==> config.mk <==
export PLATFORM = ihp-sg13g2
export DESIGN_NAME = drm_burst_reader
export DESIGN_NICKNAME = d
export VERILOG_FILES = /design/src/rtl/drm_burst_reader.sv
export SDC_FILE = /design/constraint.sdc
export NUM_CORES = 1
export LEC_CHECK = 0
export BUFFER_PORTS_ARGS = -buffer_cell sg13g2_buf_2
export CORE_AREA = 25 25 248 229
export DETAILED_ROUTE_END_ITERATION = 7
export DIE_AREA = 0 0 273 254
export PLACE_DENSITY = 0.75
export SLEW_MARGIN = 20
export SYNTH_ARGS = -nofsm -noshare
export SYNTH_HDL_FRONTEND = slang
export SYNTH_SLANG_ARGS = --single-unit
==> constraint.sdc <==
create_clock -name rd_clk -period 1.7 [get_ports rd_clk]
set_input_delay 0.17 -clock rd_clk [delete_from_list [all_inputs] [get_ports rd_clk]]
set_output_delay 0.17 -clock rd_clk [all_outputs]
set_load 0.01 [all_outputs]
==> src/rtl/drm_burst_reader.sv <==
// Burst read client for the 64x8192 DRM: request -> per-beat RAM reads -> valid/ready response stream.
// Latency: accept edge k -> rsp_valid at cycle k+3 (k+4 with DRM_RD_OUTPUT_REG_EN, RAM output register on).
// Backpressure: credits cover FIFO plus in-flight reads, so a stalled rsp_ready freezes issue without loss.

module sync_fifo #(
    parameter int WIDTH = 8,
    parameter int DEPTH = 4
) (
    input  logic                   clk,
    input  logic                   rst,
    input  logic                   wr_vld,
    input  logic [WIDTH-1:0]       wr_dat,
    output logic                   rd_vld,
    input  logic                   rd_rdy,
    output logic [WIDTH-1:0]       rd_dat,
    output logic [$clog2(DEPTH):0] count
);
    localparam int AW = $clog2(DEPTH);

    logic [WIDTH-1:0] mem [DEPTH];
    logic [AW-1:0]    wr_ptr;
    logic [AW-1:0]    rd_ptr;
    logic             push;
    logic             pop;
    logic             full;

    assign full   = (count == (AW+1)'(DEPTH));
    assign rd_vld = (count != '0);
    assign pop    = rd_vld & rd_rdy;
    assign push   = wr_vld & (!full | pop);
    assign rd_dat = mem[rd_ptr];

    // Pointers wrap naturally because DEPTH is a power of two.
    always_ff @(posedge clk) begin
        if (rst) begin
            wr_ptr <= '0;
            rd_ptr <= '0;
            count  <= '0;
        end else begin
            if (push) wr_ptr <= wr_ptr + 1'b1;
            if (pop)  rd_ptr <= rd_ptr + 1'b1;
            case ({push, pop})
                2'b10:   count <= count + 1'b1;
                2'b01:   count <= count - 1'b1;
                default: count <= count;
            endcase
        end
    end

    always_ff @(posedge clk) begin
        if (push) mem[wr_ptr] <= wr_dat;
    end
endmodule

module drm_burst_reader #(
    parameter int ADDR_WIDTH = 13,
    parameter int DATA_WIDTH = 64,
    parameter int LEN_WIDTH  = 8,
    parameter int FIFO_DEPTH = 4
) (
    input  logic                  rd_clk,
    input  logic                  rd_rst,
    input  logic                  req_valid,
    output logic                  req_ready,
    input  logic [ADDR_WIDTH-1:0] req_addr,
    input  logic [LEN_WIDTH-1:0]  req_len,
    output logic                  rsp_valid,
    input  logic                  rsp_ready,
    output logic [DATA_WIDTH-1:0] rsp_data,
    output logic                  rsp_last,
    output logic [ADDR_WIDTH-1:0] ram_rd_addr,
    input  logic [DATA_WIDTH-1:0] ram_rd_data,
    output logic                  busy
);
`ifdef DRM_RD_OUTPUT_REG_EN
    localparam int RD_LAT = 2;
`else
    localparam int RD_LAT = 1;
`endif
    localparam int CW = $clog2(FIFO_DEPTH) + 1;

    typedef struct packed {
        logic                  last;
        logic [DATA_WIDTH-1:0] data;
    } rsp_ent_t;

    typedef enum logic [1:0] {
        S_IDLE,
        S_ISSUE,
        S_DRAIN
    } state_t;

    state_t                state;
    state_t                state_nxt;
    logic [ADDR_WIDTH-1:0] addr_cnt;
    logic [LEN_WIDTH-1:0]  beat_cnt;
    logic [RD_LAT-1:0]     tag_vld;
    logic [RD_LAT-1:0]     tag_last;
    logic [CW-1:0]         fifo_count;
    logic [CW-1:0]         inflight;
    logic [CW:0]           occupancy;
    logic [CW:0]           credit;
    logic                  issue;
    logic                  issue_last;
    logic                  accept;
    logic                  pop;
    logic                  fifo_vld;
    rsp_ent_t              wr_ent;
    rsp_ent_t              rd_ent;

    always_comb begin
        inflight = '0;
        for (int i = 0; i < RD_LAT; i++) begin
            inflight = inflight + CW'(tag_vld[i]);
        end
    end

    // Credits free up one cycle after a pop; this conservatism is what keeps FIFO_DEPTH >= latency+2 sufficient.
    assign occupancy = {1'b0, fifo_count} + {1'b0, inflight};
    assign credit    = (CW+1)'(FIFO_DEPTH) - occupancy;

    always_comb begin
        state_nxt = state;
        req_ready = 1'b0;
        issue     = 1'b0;
        case (state)
            S_IDLE: begin
                req_ready = 1'b1;
                if (req_valid) state_nxt = S_ISSUE;
            end
            S_ISSUE: begin
                if (credit != '0) begin
                    issue = 1'b1;
                    if (beat_cnt == '0) state_nxt = S_DRAIN;
                end
            end
            S_DRAIN: begin
                if (pop && rd_ent.last) state_nxt = S_IDLE;
            end
            default: state_nxt = S_IDLE;
        endcase
    end

    assign accept     = req_valid & req_ready;
    assign issue_last = issue & (beat_cnt == '0);

    always_ff @(posedge rd_clk) begin
        if (rd_rst) begin
            state    <= S_IDLE;
            addr_cnt <= '0;
            beat_cnt <= '0;
            tag_vld  <= '0;
            tag_last <= '0;
        end else begin
            state <= state_nxt;
            if (accept) begin
                addr_cnt <= req_addr;
                beat_cnt <= req_len;
            end else if (issue) begin
                addr_cnt <= addr_cnt + 1'b1;
                beat_cnt <= beat_cnt - 1'b1;
            end
            tag_vld[0]  <= issue;
            tag_last[0] <= issue_last;
            for (int i = 1; i < RD_LAT; i++) begin
                tag_vld[i]  <= tag_vld[i-1];
                tag_last[i] <= tag_last[i-1];
            end
        end
    end

    // The address counter itself drives the RAM so the first read goes out the cycle after accept.
    assign ram_rd_addr = addr_cnt;

    assign wr_ent.last = tag_last[RD_LAT-1];
    assign wr_ent.data = ram_rd_data;

    sync_fifo #(
        .WIDTH ($bits(rsp_ent_t)),
        .DEPTH (FIFO_DEPTH)
    ) u_rsp_fifo (
        .clk    (rd_clk),
        .rst    (rd_rst),
        .wr_vld (tag_vld[RD_LAT-1]),
        .wr_dat (wr_ent),
        .rd_vld (fifo_vld),
        .rd_rdy (rsp_ready),
        .rd_dat (rd_ent),
        .count  (fifo_count)
    );

    assign pop       = fifo_vld & rsp_ready;
    assign rsp_valid = fifo_vld;
    assign rsp_data  = rd_ent.data;
    assign rsp_last  = fifo_vld & rd_ent.last;
    assign busy      = (state != S_IDLE);

    a_no_overcommit: assert property (@(posedge rd_clk) disable iff (rd_rst)
        occupancy <= (CW+1)'(FIFO_DEPTH));
endmodule
* Word-level counts from Yosys, hierarchy flattened
Memories as Yosys holds them, arrays and structs flattened. A register that Yosys moved wholly into a read port is not among the register bits. Cells that the tools add are included. Widths: inputs -> output; s select.
Storage, ports and cells: bits in registers 32, bits in latches 0, bits in writable memories 260, bits in read-only memories 0, input port bits 89, word-level logic and storage cells 59, memories kept 1
Cells by class: $add $sub $neg 8, multiply operators 0, divide/modulo/power cells 0, magnitude comparators 0, eq/ne operators 9, shift-type cells 0, muxes and demuxes 17, bitwise gates (word level) 6, reduce and logical (&&, ||, !) cells 10
Memories:
- u_rsp_fifo.mem | depth 4, bits a word 65, rd ports 1, clocked after Yosys merged registers in 1, wr ports 1, line 20 | logic [WIDTH-1:0] mem [DEPTH];
Operators with widths (count):
- $mux 13 | 2
- $mux 8 | 2
- $add 13x1->13 const B | 1
- $mux 2 | 6
- $logic_not 8->1 | 1
- $ne 2x2->1 const B | 4
- $sub 8x1->8 const B | 1
- $pmux 2 s3 | 1
- $pmux 3 s2 | 1
- $reduce_bool 2->1 | 3
- $and 1x1->1 | 5
- $mux 1 | 5
- $add 2x1->2 const B | 2
- $add 3x1->4 | 1
- $eq 2x1->1 const B | 2
- $eq 2x2->1 const B | 2
- $reduce_and 4->1 | 1
- $reduce_bool 4->1 | 1
- $sub 3x4->4 const A | 1
- $add 3x1->3 const B | 1
- $eq 3x3->1 const B | 1
- $reduce_bool 3->1 | 1
- $sub 3x1->3 const B | 1
- $logic_not 2->1 | 1
- 3 further kinds | 3

* Longest topological paths before layout
Gate-level depths: netlist (run 1).
word-level depth 7, mapped depth 9, mapped depth without buffers 5

* Hierarchy
From an unflattened synthesis (run 1), not the netlist that was laid out.
Second synthesis, totals: cells, all modules 840, area, all modules 24628.5 µm²
By module, submodules not included:
- sync_fifo | instances 1, cells an instance 686, area an instance 22093.9 µm²
- drm_burst_reader | instances 1, cells an instance 154, area an instance 2534.6 µm²

* Worst setup path after synthesis (run 1)
No wires, ideal clock.
kind reg2reg, start reg tag_vld, end reg addr_cnt[5] (netlist: ram_rd_addr[5]), data arrival time 1078 ps, required time 1579 ps, path slack 501 ps, cell stages (with the launch flop) 10, cells stage by stage dfrbpq_1 > buf_16 > and2_1 > buf_4 > a221oi_1 > buf_4 > nand4_1 > buf_4 > xnor2_1 > a21oi_2
Between the ends: longest elaborated chain between the ends 6
Ends and longest elaborated chain:
- start: declaration | line 97 | logic [RD_LAT-1:0] tag_vld;
- start signal: indexed assignment | line 166 | tag_vld[i] <= tag_vld[i-1];
- $add 3x1->4 | line 119 | assign occupancy = {1'b0, fifo_count} + {1'b0, inflight};
- $sub 3x4->4 | line 120 | assign credit = (CW+1)'(FIFO_DEPTH) - occupancy;
- $reduce_bool 4->1 | line 132 | if (credit != '0) begin
- $mux 1 | line 132
- $mux 1 | line 126 | case (state)
- $reduce_bool 2->1 (no line)
- end signal: assignment | line 157 | addr_cnt <= req_addr;
- end signal: assignment | line 160 | addr_cnt <= addr_cnt + 1'b1;
- end: declaration | line 95 | logic [ADDR_WIDTH-1:0] addr_cnt;
No other way between the ends. A chain may end at the register's enable or synchronous reset.

==> results of run 1 <==
cell families (layout without fill, tap and decap cells):
group / after synthesis / after routing / share of synthesized area (%)
compound gates: 51 / 51 / 2.00
xor+xnor: 22 / 22 / 1.31
buf+inv: 74 / 314 / 4.40
flops: 294 / 294 / 59.1
mux: 325 / 325 / 29.5
other cells: 1 / 294 / 0.0298
simple gates: 94 / 94 / 3.60
layout make-up:
| type | count | area [um2] | area share (%) |
|---|---|---|---|
| inverters | 9 | 49.0 | 0.164 |
| flip-flops and latches | 294 | 14400 | 48.3 |
| tie cells | 294 | 2130 | 7.16 |
| repair buffers | 255 | 2300 | 7.72 |
| clock buffers | 49 | 2030 | 6.80 |
| multi-input cells | 492 | 8880 | 29.8 |
| clock inverters | 1 | 7.26 | 0.0244 |
worst register-to-register path, stage by stage (launching register included):
cell	delay (ps)
dfrbpq_1	200
buf_1	130
nor2b_1	100
a221oi_1	290
buf_1	250
nand3b_1	150
xor2_1	130
a21oi_1	80
flip-flops by register name (all words and copies together), names as in the netlist, named ones only:
register,cells
u_rsp_fifo.mem,260
ram_rd_addr,13
beat_cnt,8
u_rsp_fifo.count,3
state,2
u_rsp_fifo.rd_ptr,2
u_rsp_fifo.wr_ptr,2
tag_last,1
tag_vld,1
worst max-delay path by stage:
stage / depth (start not counted) / startpoint / end / slack, ps
2_1_floorplan: 9 / tag_vld / ram_rd_addr[5] / 500
3_3_place_gp: 7 / u_rsp_fifo.count[1] / u_rsp_fifo.mem[1][61] / 320
3_5_place_dp: 8 / u_rsp_fifo.count[2] / ram_rd_addr[2] / 270
4_1_cts: 4 / flop / rsp_data[35] / 50
5_1_grt: 4 / flop / rsp_data[39] / 30
6_report: 4 / flop / rsp_data[39] / 160
metal layers:
metal / track usage (%) / routed length (um) / vias up
Metal1: - / - / 4248
Metal4: 0 / 150 / 0
Metal3: 13.0 / 18700 / 35
Metal5: 0 / 0 / -
Metal2: 18.5 / 22100 / 3422
per-stage QoR:
stage	cells	power [mW]	cell area [um2]	setup WS [ps]	hold slack (ps)
finish	1394	20.1	29800	163	72.1
global route	1394	20.8	29800	32.7	37.7
CTS	1394	20.3	29800	50.3	45.2
detailed placement	1344	14.5	27800	265	309
global placement	1344	14.4	27800	316	303
floorplan	1154	13.5	26500	501	277
cell usage in the layout (no fill, tap or decap), types with 12 or more instances in the layout:
| cell | synthesis | routed |
|---|---|---|
| dfrbpq_1 | 294 | 293 |
| buf_2 | 10 | 197 |
| tiehi | 1 | 294 |
| nand2_1 | 13 | 13 |
| o21ai_1 | 26 | 26 |
| buf_16 | 1 | 40 |
| xor2_1 | 14 | 14 |
| nor2_1 | 14 | 14 |
| mux4_1 | 65 | 65 |
| mux2_1 | 260 | 260 |
| buf_8 | 25 | 12 |
| a21oi_1 | 20 | 20 |
| buf_1 | 17 | 49 |
report_power, final:
group | switching [mW] | internal, mW
combinational | 0.958 | 1.58
clock | 1.97 | 3.80
sequential | 0.519 | 11.3
timing repair:
item | in CTS | in global routing
gates resized for setup | 0 | 1
endpoints found under the setup margin | 0 | 5
endpoints found under the hold margin | 0 | 0
==> run_results.csv, run 1 <==
group,metric,value,unit
synth,synthTopCellsByArea,"dfrbpq_1 (59%), mux2_1 (19%), mux4_1 (10%)",
flow_run,drv_cap,0,
timing,setup_violations,0,
synth,synth_cell_type_count,34,
timing,min_period,1540,ps
hold_path,whs_endpoint,"beat_cnt[2]",
grt,grt_pass1_vias,8723,
timing,max_freq,651,MHz
synth,synth-main-ff-cell,"dfrbpq_1",
timing,slew_headroom,87.0,%
grt,grt_pass1_wl,63200,um
drt,wl_per_cell,29.4,um
synth,yosys.cell_count.top_type,"dfrbpq_1",
drt,routed_via_density,5.53,
setup_path,required,1530,ps
timing,clock_skew,7.91,ps
floorplanning,nWellTaps,0,
synth,syn_inst,861,
power_and_ir_drop,leakage,1130,nW
hold_path,hold_path.class,"primary input to flop",
floorplanning,start_util,54.7,%
setup_path,cpMaxStageDelayCell,"dfrbpq_1",
setup_path,path_max_fanout,8,
timing,drv_slew,0,
drt,via_count,7705,
floorplanning,die_h,254,um
clock_tree,ctsLongestPathBuffers,3,
layout,final_core_util,66.9,%
setup_path,worstSetupPathType,"flop to output port",
floorplanning,fp.coreArea,0.0445,mm2
synth,yosysTopAreaCellShare,59.1,%
setup_path,r2r_slack,250,ps
floorplanning,num_rows,53,
layout,antenna_cells,0,
setup_path,crit_path_start_kind,"flop",
place,gp_congestion,0.544,
clock_tree,clock-sinks,294,
grt,antenna_found_initial,0,
grt,grtUsageTotal,7.76,%
clock_tree,postCtsSetupBuffers,0,
power_and_ir_drop,irDropWorstVdd,0.00892,V
synth,ys_ff_latch,294,
floorplanning,die-width,273,um
timing,rsz0062_at_grt,"no",
timing,hold_viol_final,0,
layout,syn2layout_area_growth,22.3,%
setup_path,crit_path_max_incr_delay,370,ps
synth,ys_warn_count,1,
grt,overflow,0,
drt,routed_wl,41000,um
floorplanning,ioPinCount,170,
timing,worst_slew_pin_slew,326,ps
drt,ant_nets,0,
power_and_ir_drop,power.density,676,mW/mm2
place,hpwl,31400,um
setup_path,path_buf_inv,3,
clock_tree,path_clk_slew,30,ps
grt,grt_start_max_net_pins,9,
floorplanning,die_area,0.0693,mm2
hold_path,hp-start,"req_len[2]",
synth,synth_common_cells,"dfrbpq_1 (294), mux2_1 (260), mux4_1 (65), o21ai_1 (26), buf_8 (25)",
hold_path,whs_path_depth,3,
clock_tree,cts_tree,"done",
clock_tree,clock_latency,310,ps
timing,fin_crit_sh,90.4,%
setup_path,r2r_cells,7,
clock_tree,ctsRootBufferMaster,"buf_8",
layout,nNetsFinal,1481,
setup_path,arrival,1370,ps
setup_path,reg2reg_to,"beat_cnt[6]",
drt,drc,0,
timing,setup_tns,0,ps
setup_path,critPathTopFamily,"buffers and inverters",
place,portBuffers,169,
layout,fillers,1980,
synth,netlist_area,0.0244,mm2
synth,synth_top_area_cell,"dfrbpq_1",
setup_path,crit_chain,"buf_8 -> buf_1 -> mux4_1 -> buf_2",
synth,syn_area_per_cell,28.3,um2
outcome,outcome,"finished clean",
drt,drt_iter0_drc,291,
synth,yosysSeqAreaShare,59.1,%
layout,drive_gt1_share,19.0,%
timing,drv_fanout,0,
clock_tree,cts_buffers,46,
clock_tree,ctsHoldBuffers,0,
setup_path,crit_path_end_kind,"output port",
clock_tree,h-tree-depth,3,
drt,first_pass_iters,4,
setup_path,reg2reg_from,"u_rsp_fifo.count[2]",
(Power assumes the default switching activity.)
==> inputs of run 2 (changes only) <==
--- a/config.mk
+++ b/config.mk
@@ -6,11 +6,12 @@
 export NUM_CORES = 1
 export LEC_CHECK = 0
 export BUFFER_PORTS_ARGS = -buffer_cell sg13g2_buf_2
-export CORE_AREA = 25 25 248 229
+export CORE_AREA = 25 25 250 230
 export DETAILED_ROUTE_END_ITERATION = 7
-export DIE_AREA = 0 0 273 254
+export DIE_AREA = 0 0 275 255
 export PLACE_DENSITY = 0.75
 export SLEW_MARGIN = 20
 export SYNTH_ARGS = -nofsm -noshare
 export SYNTH_HDL_FRONTEND = slang
+export SYNTH_HIERARCHICAL = 1
 export SYNTH_SLANG_ARGS = --single-unit
==> run 2 against run 1 <==
- synthesized cell count decreased by 2.4%
- largest power group unchanged
- critical path type unchanged
- register-to-register slack gained 70 ps
- largest cell class unchanged
- non-clock buffer count up 5
==> run_results.csv, run 2 <==
group,metric,value,unit
clock_tree,h-tree-depth,3,
clock_tree,clock-sinks,294,
setup_path,r2r_slack,320,ps
drt,wl_metal4,220,um
synth,synth-main-ff-cell,"dfrbpq_1",
grt,grt_start_max_net_pins,9,
setup_path,crit_path_end_kind,"output port",
synth,synth_top_area_cell,"dfrbpq_1",
layout,syn2layout_area_growth,21.4,%
setup_path,crit_path_max_incr_delay,320,ps
layout,final_cell_mix,"tiehi (294), dfrbpq_1 (293), mux2_1 (263), buf_2 (187), mux4_1 (65)",
synth,yosys.cell_count.top_type,"dfrbpq_1",
setup_path,reg2reg_from,"u_rsp_fifo/count[2]",
grt,grtUsageTotal,7.59,%
synth,synth_cell_type_count,35,
floorplanning,die-width,275,um
clock_tree,path_clk_slew,20,ps
power_and_ir_drop,fin_total_pwr,20.5,mW
layout,nNetsFinal,1471,
setup_path,crit_path_start_kind,"flop",
synth,syn_inst,840,
clock_tree,cts_buffers,46,
floorplanning,ioPinCount,170,
hold_path,whs_endpoint,"beat_cnt[1]",
layout,final_common_cell,"tiehi",
clock_tree,clock_latency,300,ps
setup_path,worstSetupPathType,"flop to output port",
setup_path,r2r_cells,6,
layout,top_register,"u_rsp_fifo/mem",
floorplanning,start_util,54.8,%
drt,via_count,7739,
grt,grt_pass1_vias,8923,
power_and_ir_drop,power.density,687,mW/mm2
timing,hold_viol_final,0,
drt,drc,0,
floorplanning,nWellTaps,0,
layout,drive_gt1_share,19.3,%
grt,antenna_found_initial,0,
setup_path,cpMaxStageDelayCell,"dfrbpq_1",
setup_path,reg2reg_to,"beat_cnt[6]",
drt,routed_wl,41100,um
setup_path,required,1530,ps
clock_tree,cts_tree,"done",
timing,setup_tns,0,ps
grt,grt_pass1_wl,63100,um
clock_tree,ctsRootBufferMaster,"buf_8",
setup_path,arrival,1290,ps
drt,drt_iter0_drc,293,
synth,syn_area_per_cell,29.3,um2
timing,worst_slew_pin_slew,487,ps
synth,yosysTopAreaCellShare,58.5,%
place,portBuffers,169,
outcome,outcome,"finished clean",
flow_run,drv_cap,0,
synth,ys_ff_latch,294,
layout,largest_reg_flops,260,
timing,drv_fanout,0,
hold_path,whs_path_depth,2,
place,hpwl,31600,um
timing,setup_violations,0,
floorplanning,die_area,0.0701,mm2
timing,drv_slew,0,
drt,first_pass_iters,4,
layout,final_core_util,66.6,%
timing,min_period,1460,ps
power_and_ir_drop,leakage,1150,nW
place,gp_congestion,0.512,
timing,rsz0062_at_grt,"no",
timing,max_freq,684,MHz
drt,metal2_length,22000,um
clock_tree,ctsHoldBuffers,0,
floorplanning,num_rows,53,
synth,ys_warn_count,4,
floorplanning,fp.coreArea,0.0449,mm2
setup_path,path_max_fanout,8,
grt,overflow,0,
power_and_ir_drop,irDropWorstVdd,0.00756,V
drt,wl_per_cell,29.7,um
layout,antenna_cells,0,
floorplanning,die_h,255,um
synth,synth_common_cells,"dfrbpq_1 (294), mux2_1 (263), mux4_1 (65), o21ai_1 (22)",
drt,wl_metal3,18800,um
drt,ant_nets,0,
timing,slew_headroom,80.6,%
timing,fin_crit_sh,85.9,%
synth,yosysSeqAreaShare,58.5,%
drt,routed_via_density,5.59,
synth,synthTopCellsByArea,"dfrbpq_1 (58%), mux2_1 (19%), mux4_1 (10%)",
hold_path,hp-start,"rd_rst",
setup_path,crit_chain,"buf_4 -> buf_1 -> mux4_1 -> buf_2",
timing,clock_skew,6.11,ps
synth,netlist_area,0.0246,mm2
hold_path,hold_path.class,"primary input to flop",
clock_tree,ctsLongestPathBuffers,3,
[run 2: cell count changes after synthesis, moves of 4 or more]
| cell | before | now |
|---|---|---|
| nand4_1 | 11 | 4 |
| buf_8 | 25 | 7 |
| and4_1 | 1 | 5 |
| inv_1 | 9 | 5 |
| a22oi_1 | 0 | 5 |
| buf_4 | 12 | 6 |
| nor4_1 | 7 | 2 |
| buf_16 | 1 | 20 |
| nand2_1 | 13 | 4 |
| o21ai_1 | 26 | 22 |
| and2_1 | 7 | 11 |
[run 2: routing by layer]
metal | track usage (%) | vias up | part of all wire (%)
Metal5 | 0 | - | 0
Metal4 | 0 | 0 | 0.54
Metal3 | 12.8 | 28 | 46
Metal2 | 18.1 | 3490 | 54
Metal1 | - | 4221 | -
[run 2: how the worst max path moves through the flow]
stage | from | endpoint | slack [ps] | cells past startpoint
floorplan | u_rsp_fifo/count[0] | u_rsp_fifo/mem[0][64] | 600 | 7
global placement | u_rsp_fifo/count[2] | beat_cnt[3] | 340 | 6
detailed placement | rsp_ready | u_rsp_fifo/mem[0][60] | 310 | 7
CTS | flop | rsp_data[17] | 50 | 4
global route | flop | rsp_data[32] | 80 | 4
finish | flop | rsp_data[32] | 240 | 4
[run 2: layout make-up]
class | instances | area (um2)
repair buffers | 260 | 2470
inverters | 5 | 27.2
clock inverters | 1 | 7.26
clock buffers | 49 | 2030
tie cells | 294 | 2130
multi-input cells | 481 | 8830
fillers | 1990 | 15000
flip-flops and latches | 294 | 14400
[run 2: kinds of logic (layout without fill, tap and decap cells)]
logic type / Yosys count / count (layout) / synth area share [%]
xor+xnor: 18 / 18 / 1.06
other cells: 2 / 294 / 0.0589
flops: 294 / 294 / 58.5
buf+inv: 63 / 315 / 5.63
simple gates: 84 / 84 / 3.34
compound gates: 51 / 51 / 2.00
mux: 328 / 328 / 29.4
[run 2: timing repair]
| item | CTS | global route |
|---|---|---|
| setup buffers | 0 | 0 |
| gates resized for setup | 0 | 1 |
| endpoints found under the setup margin | 0 | 1 |
[run 2: where the power goes]
part	internal (mW)	total, mW	switching [mW]
Clock	3.80	5.76	1.96
Combinational	1.70	2.73	1.03
Sequential	11.5	12.0	0.547
[run 2: through the flow]
| step | setup WS (ps) | instances | hold slack, ps | cell area [um2] |
|---|---|---|---|---|
| finish | 239 | 1384 | 52.6 | 29900 |
| global route | 81.3 | 1384 | 31.9 | 29900 |
| CTS | 45.6 | 1384 | 36.9 | 29900 |
| detailed placement | 307 | 1334 | 294 | 27900 |
| global placement | 341 | 1334 | 295 | 27900 |
| floorplan | 598 | 1132 | 223 | 26700 |
[run 2: critical path, delay by kind of cell (launching register included)]
kind,cells,cell delay (ps)
buf+inv,3,490
flops,1,320
mux,1,180
==> inputs of run 3 (changes only) <==
--- a/config.mk
+++ b/config.mk
@@ -6,10 +6,10 @@
 export NUM_CORES = 1
 export LEC_CHECK = 0
 export BUFFER_PORTS_ARGS = -buffer_cell sg13g2_buf_2
-export CORE_AREA = 25 25 250 230
+export CORE_AREA = 25 25 256 236
 export DETAILED_ROUTE_END_ITERATION = 7
-export DIE_AREA = 0 0 275 255
-export PLACE_DENSITY = 0.75
+export DIE_AREA = 0 0 281 261
+export PLACE_DENSITY = 0.74
 export SLEW_MARGIN = 20
 export SYNTH_ARGS = -nofsm -noshare
 export SYNTH_HDL_FRONTEND = slang
==> constraint.sdc (replaced) <==
create_clock -name rd_clk -period 1.3 [get_ports rd_clk]
set_input_delay 0.13 -clock rd_clk [delete_from_list [all_inputs] [get_ports rd_clk]]
set_output_delay 0.13 -clock rd_clk [all_outputs]
set_load 0.01 [all_outputs]
==> run 3 against run 2 <==
- design area up 1.7%
- clock-buffer cell count is the same
- routed wire length is 2.4% higher
- cell count grew 1.1%
- worst hold slack lost 24 ps
- combinational power is 33% higher
- clock power grew 32%
- largest cell class unchanged
- highest routed layer unchanged
==> run_results.csv, run 3 (same netlist as run 2, synthesis figures left out) <==
group,metric,value,unit
drt,routed.top_layer,"Metal4",
setup_path,r2r_slack,80,ps
power_and_ir_drop,switching_share,17.3,%
timing,rsz0062_at_grt,"yes",
timing,max_freq,817,MHz
floorplanning,die-width,281,um
power_and_ir_drop,leakage,1320,nW
timing,drv_fanout,0,
layout,top_register,"u_rsp_fifo/mem",
floorplanning,die_h,261,um
drt,routed_wl,42000,um
power_and_ir_drop,clkPwrFrac,28.1,%
flow_run,drv_cap,0,
timing,setup_tns,0,ps
drt,ant_nets,0,
power_and_ir_drop,fin_total_pwr,27.0,mW
timing,worst_slew_pin_slew,243,ps
layout,largest_reg_flops,260,
timing,drv_slew,0,
layout,final_common_cell,"tiehi",
floorplanning,ioPinCount,170,
grt,grt_pass1_vias,8911,
grt,grtUsageTotal,7.47,%
setup_path,path_max_fanout,8,
floorplanning,die_area,0.0733,mm2
floorplanning,num_rows,55,
floorplanning,fp.coreArea,0.0479,mm2
clock_tree,cts_buffers,46,
layout,syn2layout_area_growth,23.5,%
floorplanning,nWellTaps,0,
drt,via_count,7820,
power_and_ir_drop,pwr-share-seq,58.4,%
clock_tree,h-tree-depth,3,
drt,drt_iter0_drc,370,
timing,fin_crit_sh,94.2,%
setup_path,cpMaxStageDelayCell,"dfrbpq_1",
setup_path,required,1480,ps
timing,min_period,1220,ps
setup_path,worstSetupPathType,"flop to flop",
drt,metal2_length,23100,um
timing,slew_headroom,90.3,%
clock_tree,cts_tree,"done",
power_and_ir_drop,netSwitchingPower,4.68,mW
layout,final_cell_mix,"tiehi (294), dfrbpq_1 (292), mux2_1 (263), buf_2 (185), mux4_1 (65)",
power_and_ir_drop,comb_power_share,13.5,%
layout,final_core_util,63.5,%
setup_path,crit_path_start_kind,"flop",
clock_tree,ctsRootBufferMaster,"buf_8",
timing,hold_viol_final,0,
hold_path,hold_path.class,"primary input to flop",
power_and_ir_drop,irDropWorstVdd,0.00607,V
timing,finalWorstSetupSlack,75.6,ps
drt,drc,0,
drt,wl_metal3,18600,um
grt,grt_pass1_wl,65100,um
layout,antenna_cells,0,
grt,grt_start_max_net_pins,9,
place,dp_slack,71.0,ps
setup_path,crit_chain,"and2_1 -> o21ai_1 -> nor2_2 -> buf_4 -> buf_4 -> mux2_1",
grt,overflow,0,
clock_tree,clock_latency,310,ps
setup_path,arrival,1410,ps
timing,setup_violations,0,
clock_tree,clock-sinks,294,
outcome,outcome,"finished clean",
layout,drive_gt1_share,20.9,%
setup_path,crit_top_cell,"buf_4",
layout,fillers,2201,
layout,nNetsFinal,1486,
place,portBuffers,169,
drt,first_pass_iters,4,
setup_path,crit_path_end_kind,"flop",
place,gp_congestion,0.511,
grt,antenna_found_initial,0,
setup_path,crit_path_max_incr_delay,220,ps
place,hpwl,32100,um
power_and_ir_drop,power.density,887,mW/mm2
floorplanning,start_util,51.4,%
power_and_ir_drop,power_report.internal_total,22.3,mW
clock_tree,ctsLongestPathBuffers,3,
clock_tree,path_clk_slew,30,ps
drt,wl_per_cell,30.1,um
timing,clock_skew,5.32,ps
drt,routed_via_density,5.59,
drt,wl_metal4,307,um
## run 3: cell types whose count changed in the layout (fill, tap and decap cells not counted), sizes merged
cell and change:
buf +14, dlygate4sd3 +1
## run 3: critical path: cells and delay by family (launching register included)
| family | cells | cell delay (ps) |
|---|---|---|
| buf+inv | 2 | 330 |
| simple gates | 2 | 250 |
| mux | 1 | 180 |
| flops | 1 | 220 |
| compound gates | 1 | 120 |
## run 3: layer usage
layer | global-route usage [%] | up-vias
Metal5 | 0 | -
Metal4 | 0.0636 | 0
Metal3 | 12.2 | 64
Metal2 | 18.2 | 3507
Metal1 | - | 4249
## run 3: power groups by stage
stage	clock network [mW]	logic [mW]	registers, mW
global placement	0	3.57	15.8
floorplan	0	2.47	15.6
CTS	7.67	3.67	15.8
finish	7.58	3.63	15.8
global route	7.99	3.99	15.9
detailed placement	0	3.62	15.9
## run 3: layout make-up
type / count / area (um2) / share of cell area (%)
Multi-Input combinational cell: 481 / 8830 / 29.0
Tie cell: 294 / 2130 / 7.02
Clock buffer: 49 / 2030 / 6.66
Timing Repair Buffer: 275 / 2990 / 9.83
Sequential cell: 294 / 14400 / 47.4
Inverter: 5 / 27.2 / 0.0895
Clock inverter: 1 / 7.26 / 0.0239
## run 3: metrics by stage
| step | instance area (um2) | std cells | hold WS [ps] |
|---|---|---|---|
| 2_1_floorplan | 26700 | 1132 | 183 |
| 3_3_place_gp | 28000 | 1338 | 296 |
| 3_5_place_dp | 28000 | 1338 | 301 |
| 4_1_cts | 30200 | 1389 | 1.51 |
| 5_1_grt | 30400 | 1399 | 1.41 |
| 6_report | 30400 | 1399 | 28.6 |
## run 3: what timing repair did
action | CTS | global route
setup buffers | 0 | 10
pin swaps | 0 | 6
endpoints found under the hold margin | 3 | 0
resized for setup | 26 | 17
hold buffers | 1 | 0
cloned | 0 | 0
setup endpoints to repair | 53 | 110
## run 3: final timing paths
kind | from | endpoint | cells after the start
max | u_rsp_fifo/wr_ptr[0] | u_rsp_fifo/mem[1][30] | 6
min | req_addr[11] | ram_rd_addr[11] | 3
min reg2reg | beat_cnt[7] | beat_cnt[7] | 2
max reg2reg | u_rsp_fifo/wr_ptr[0] | u_rsp_fifo/mem[1][30] | 6
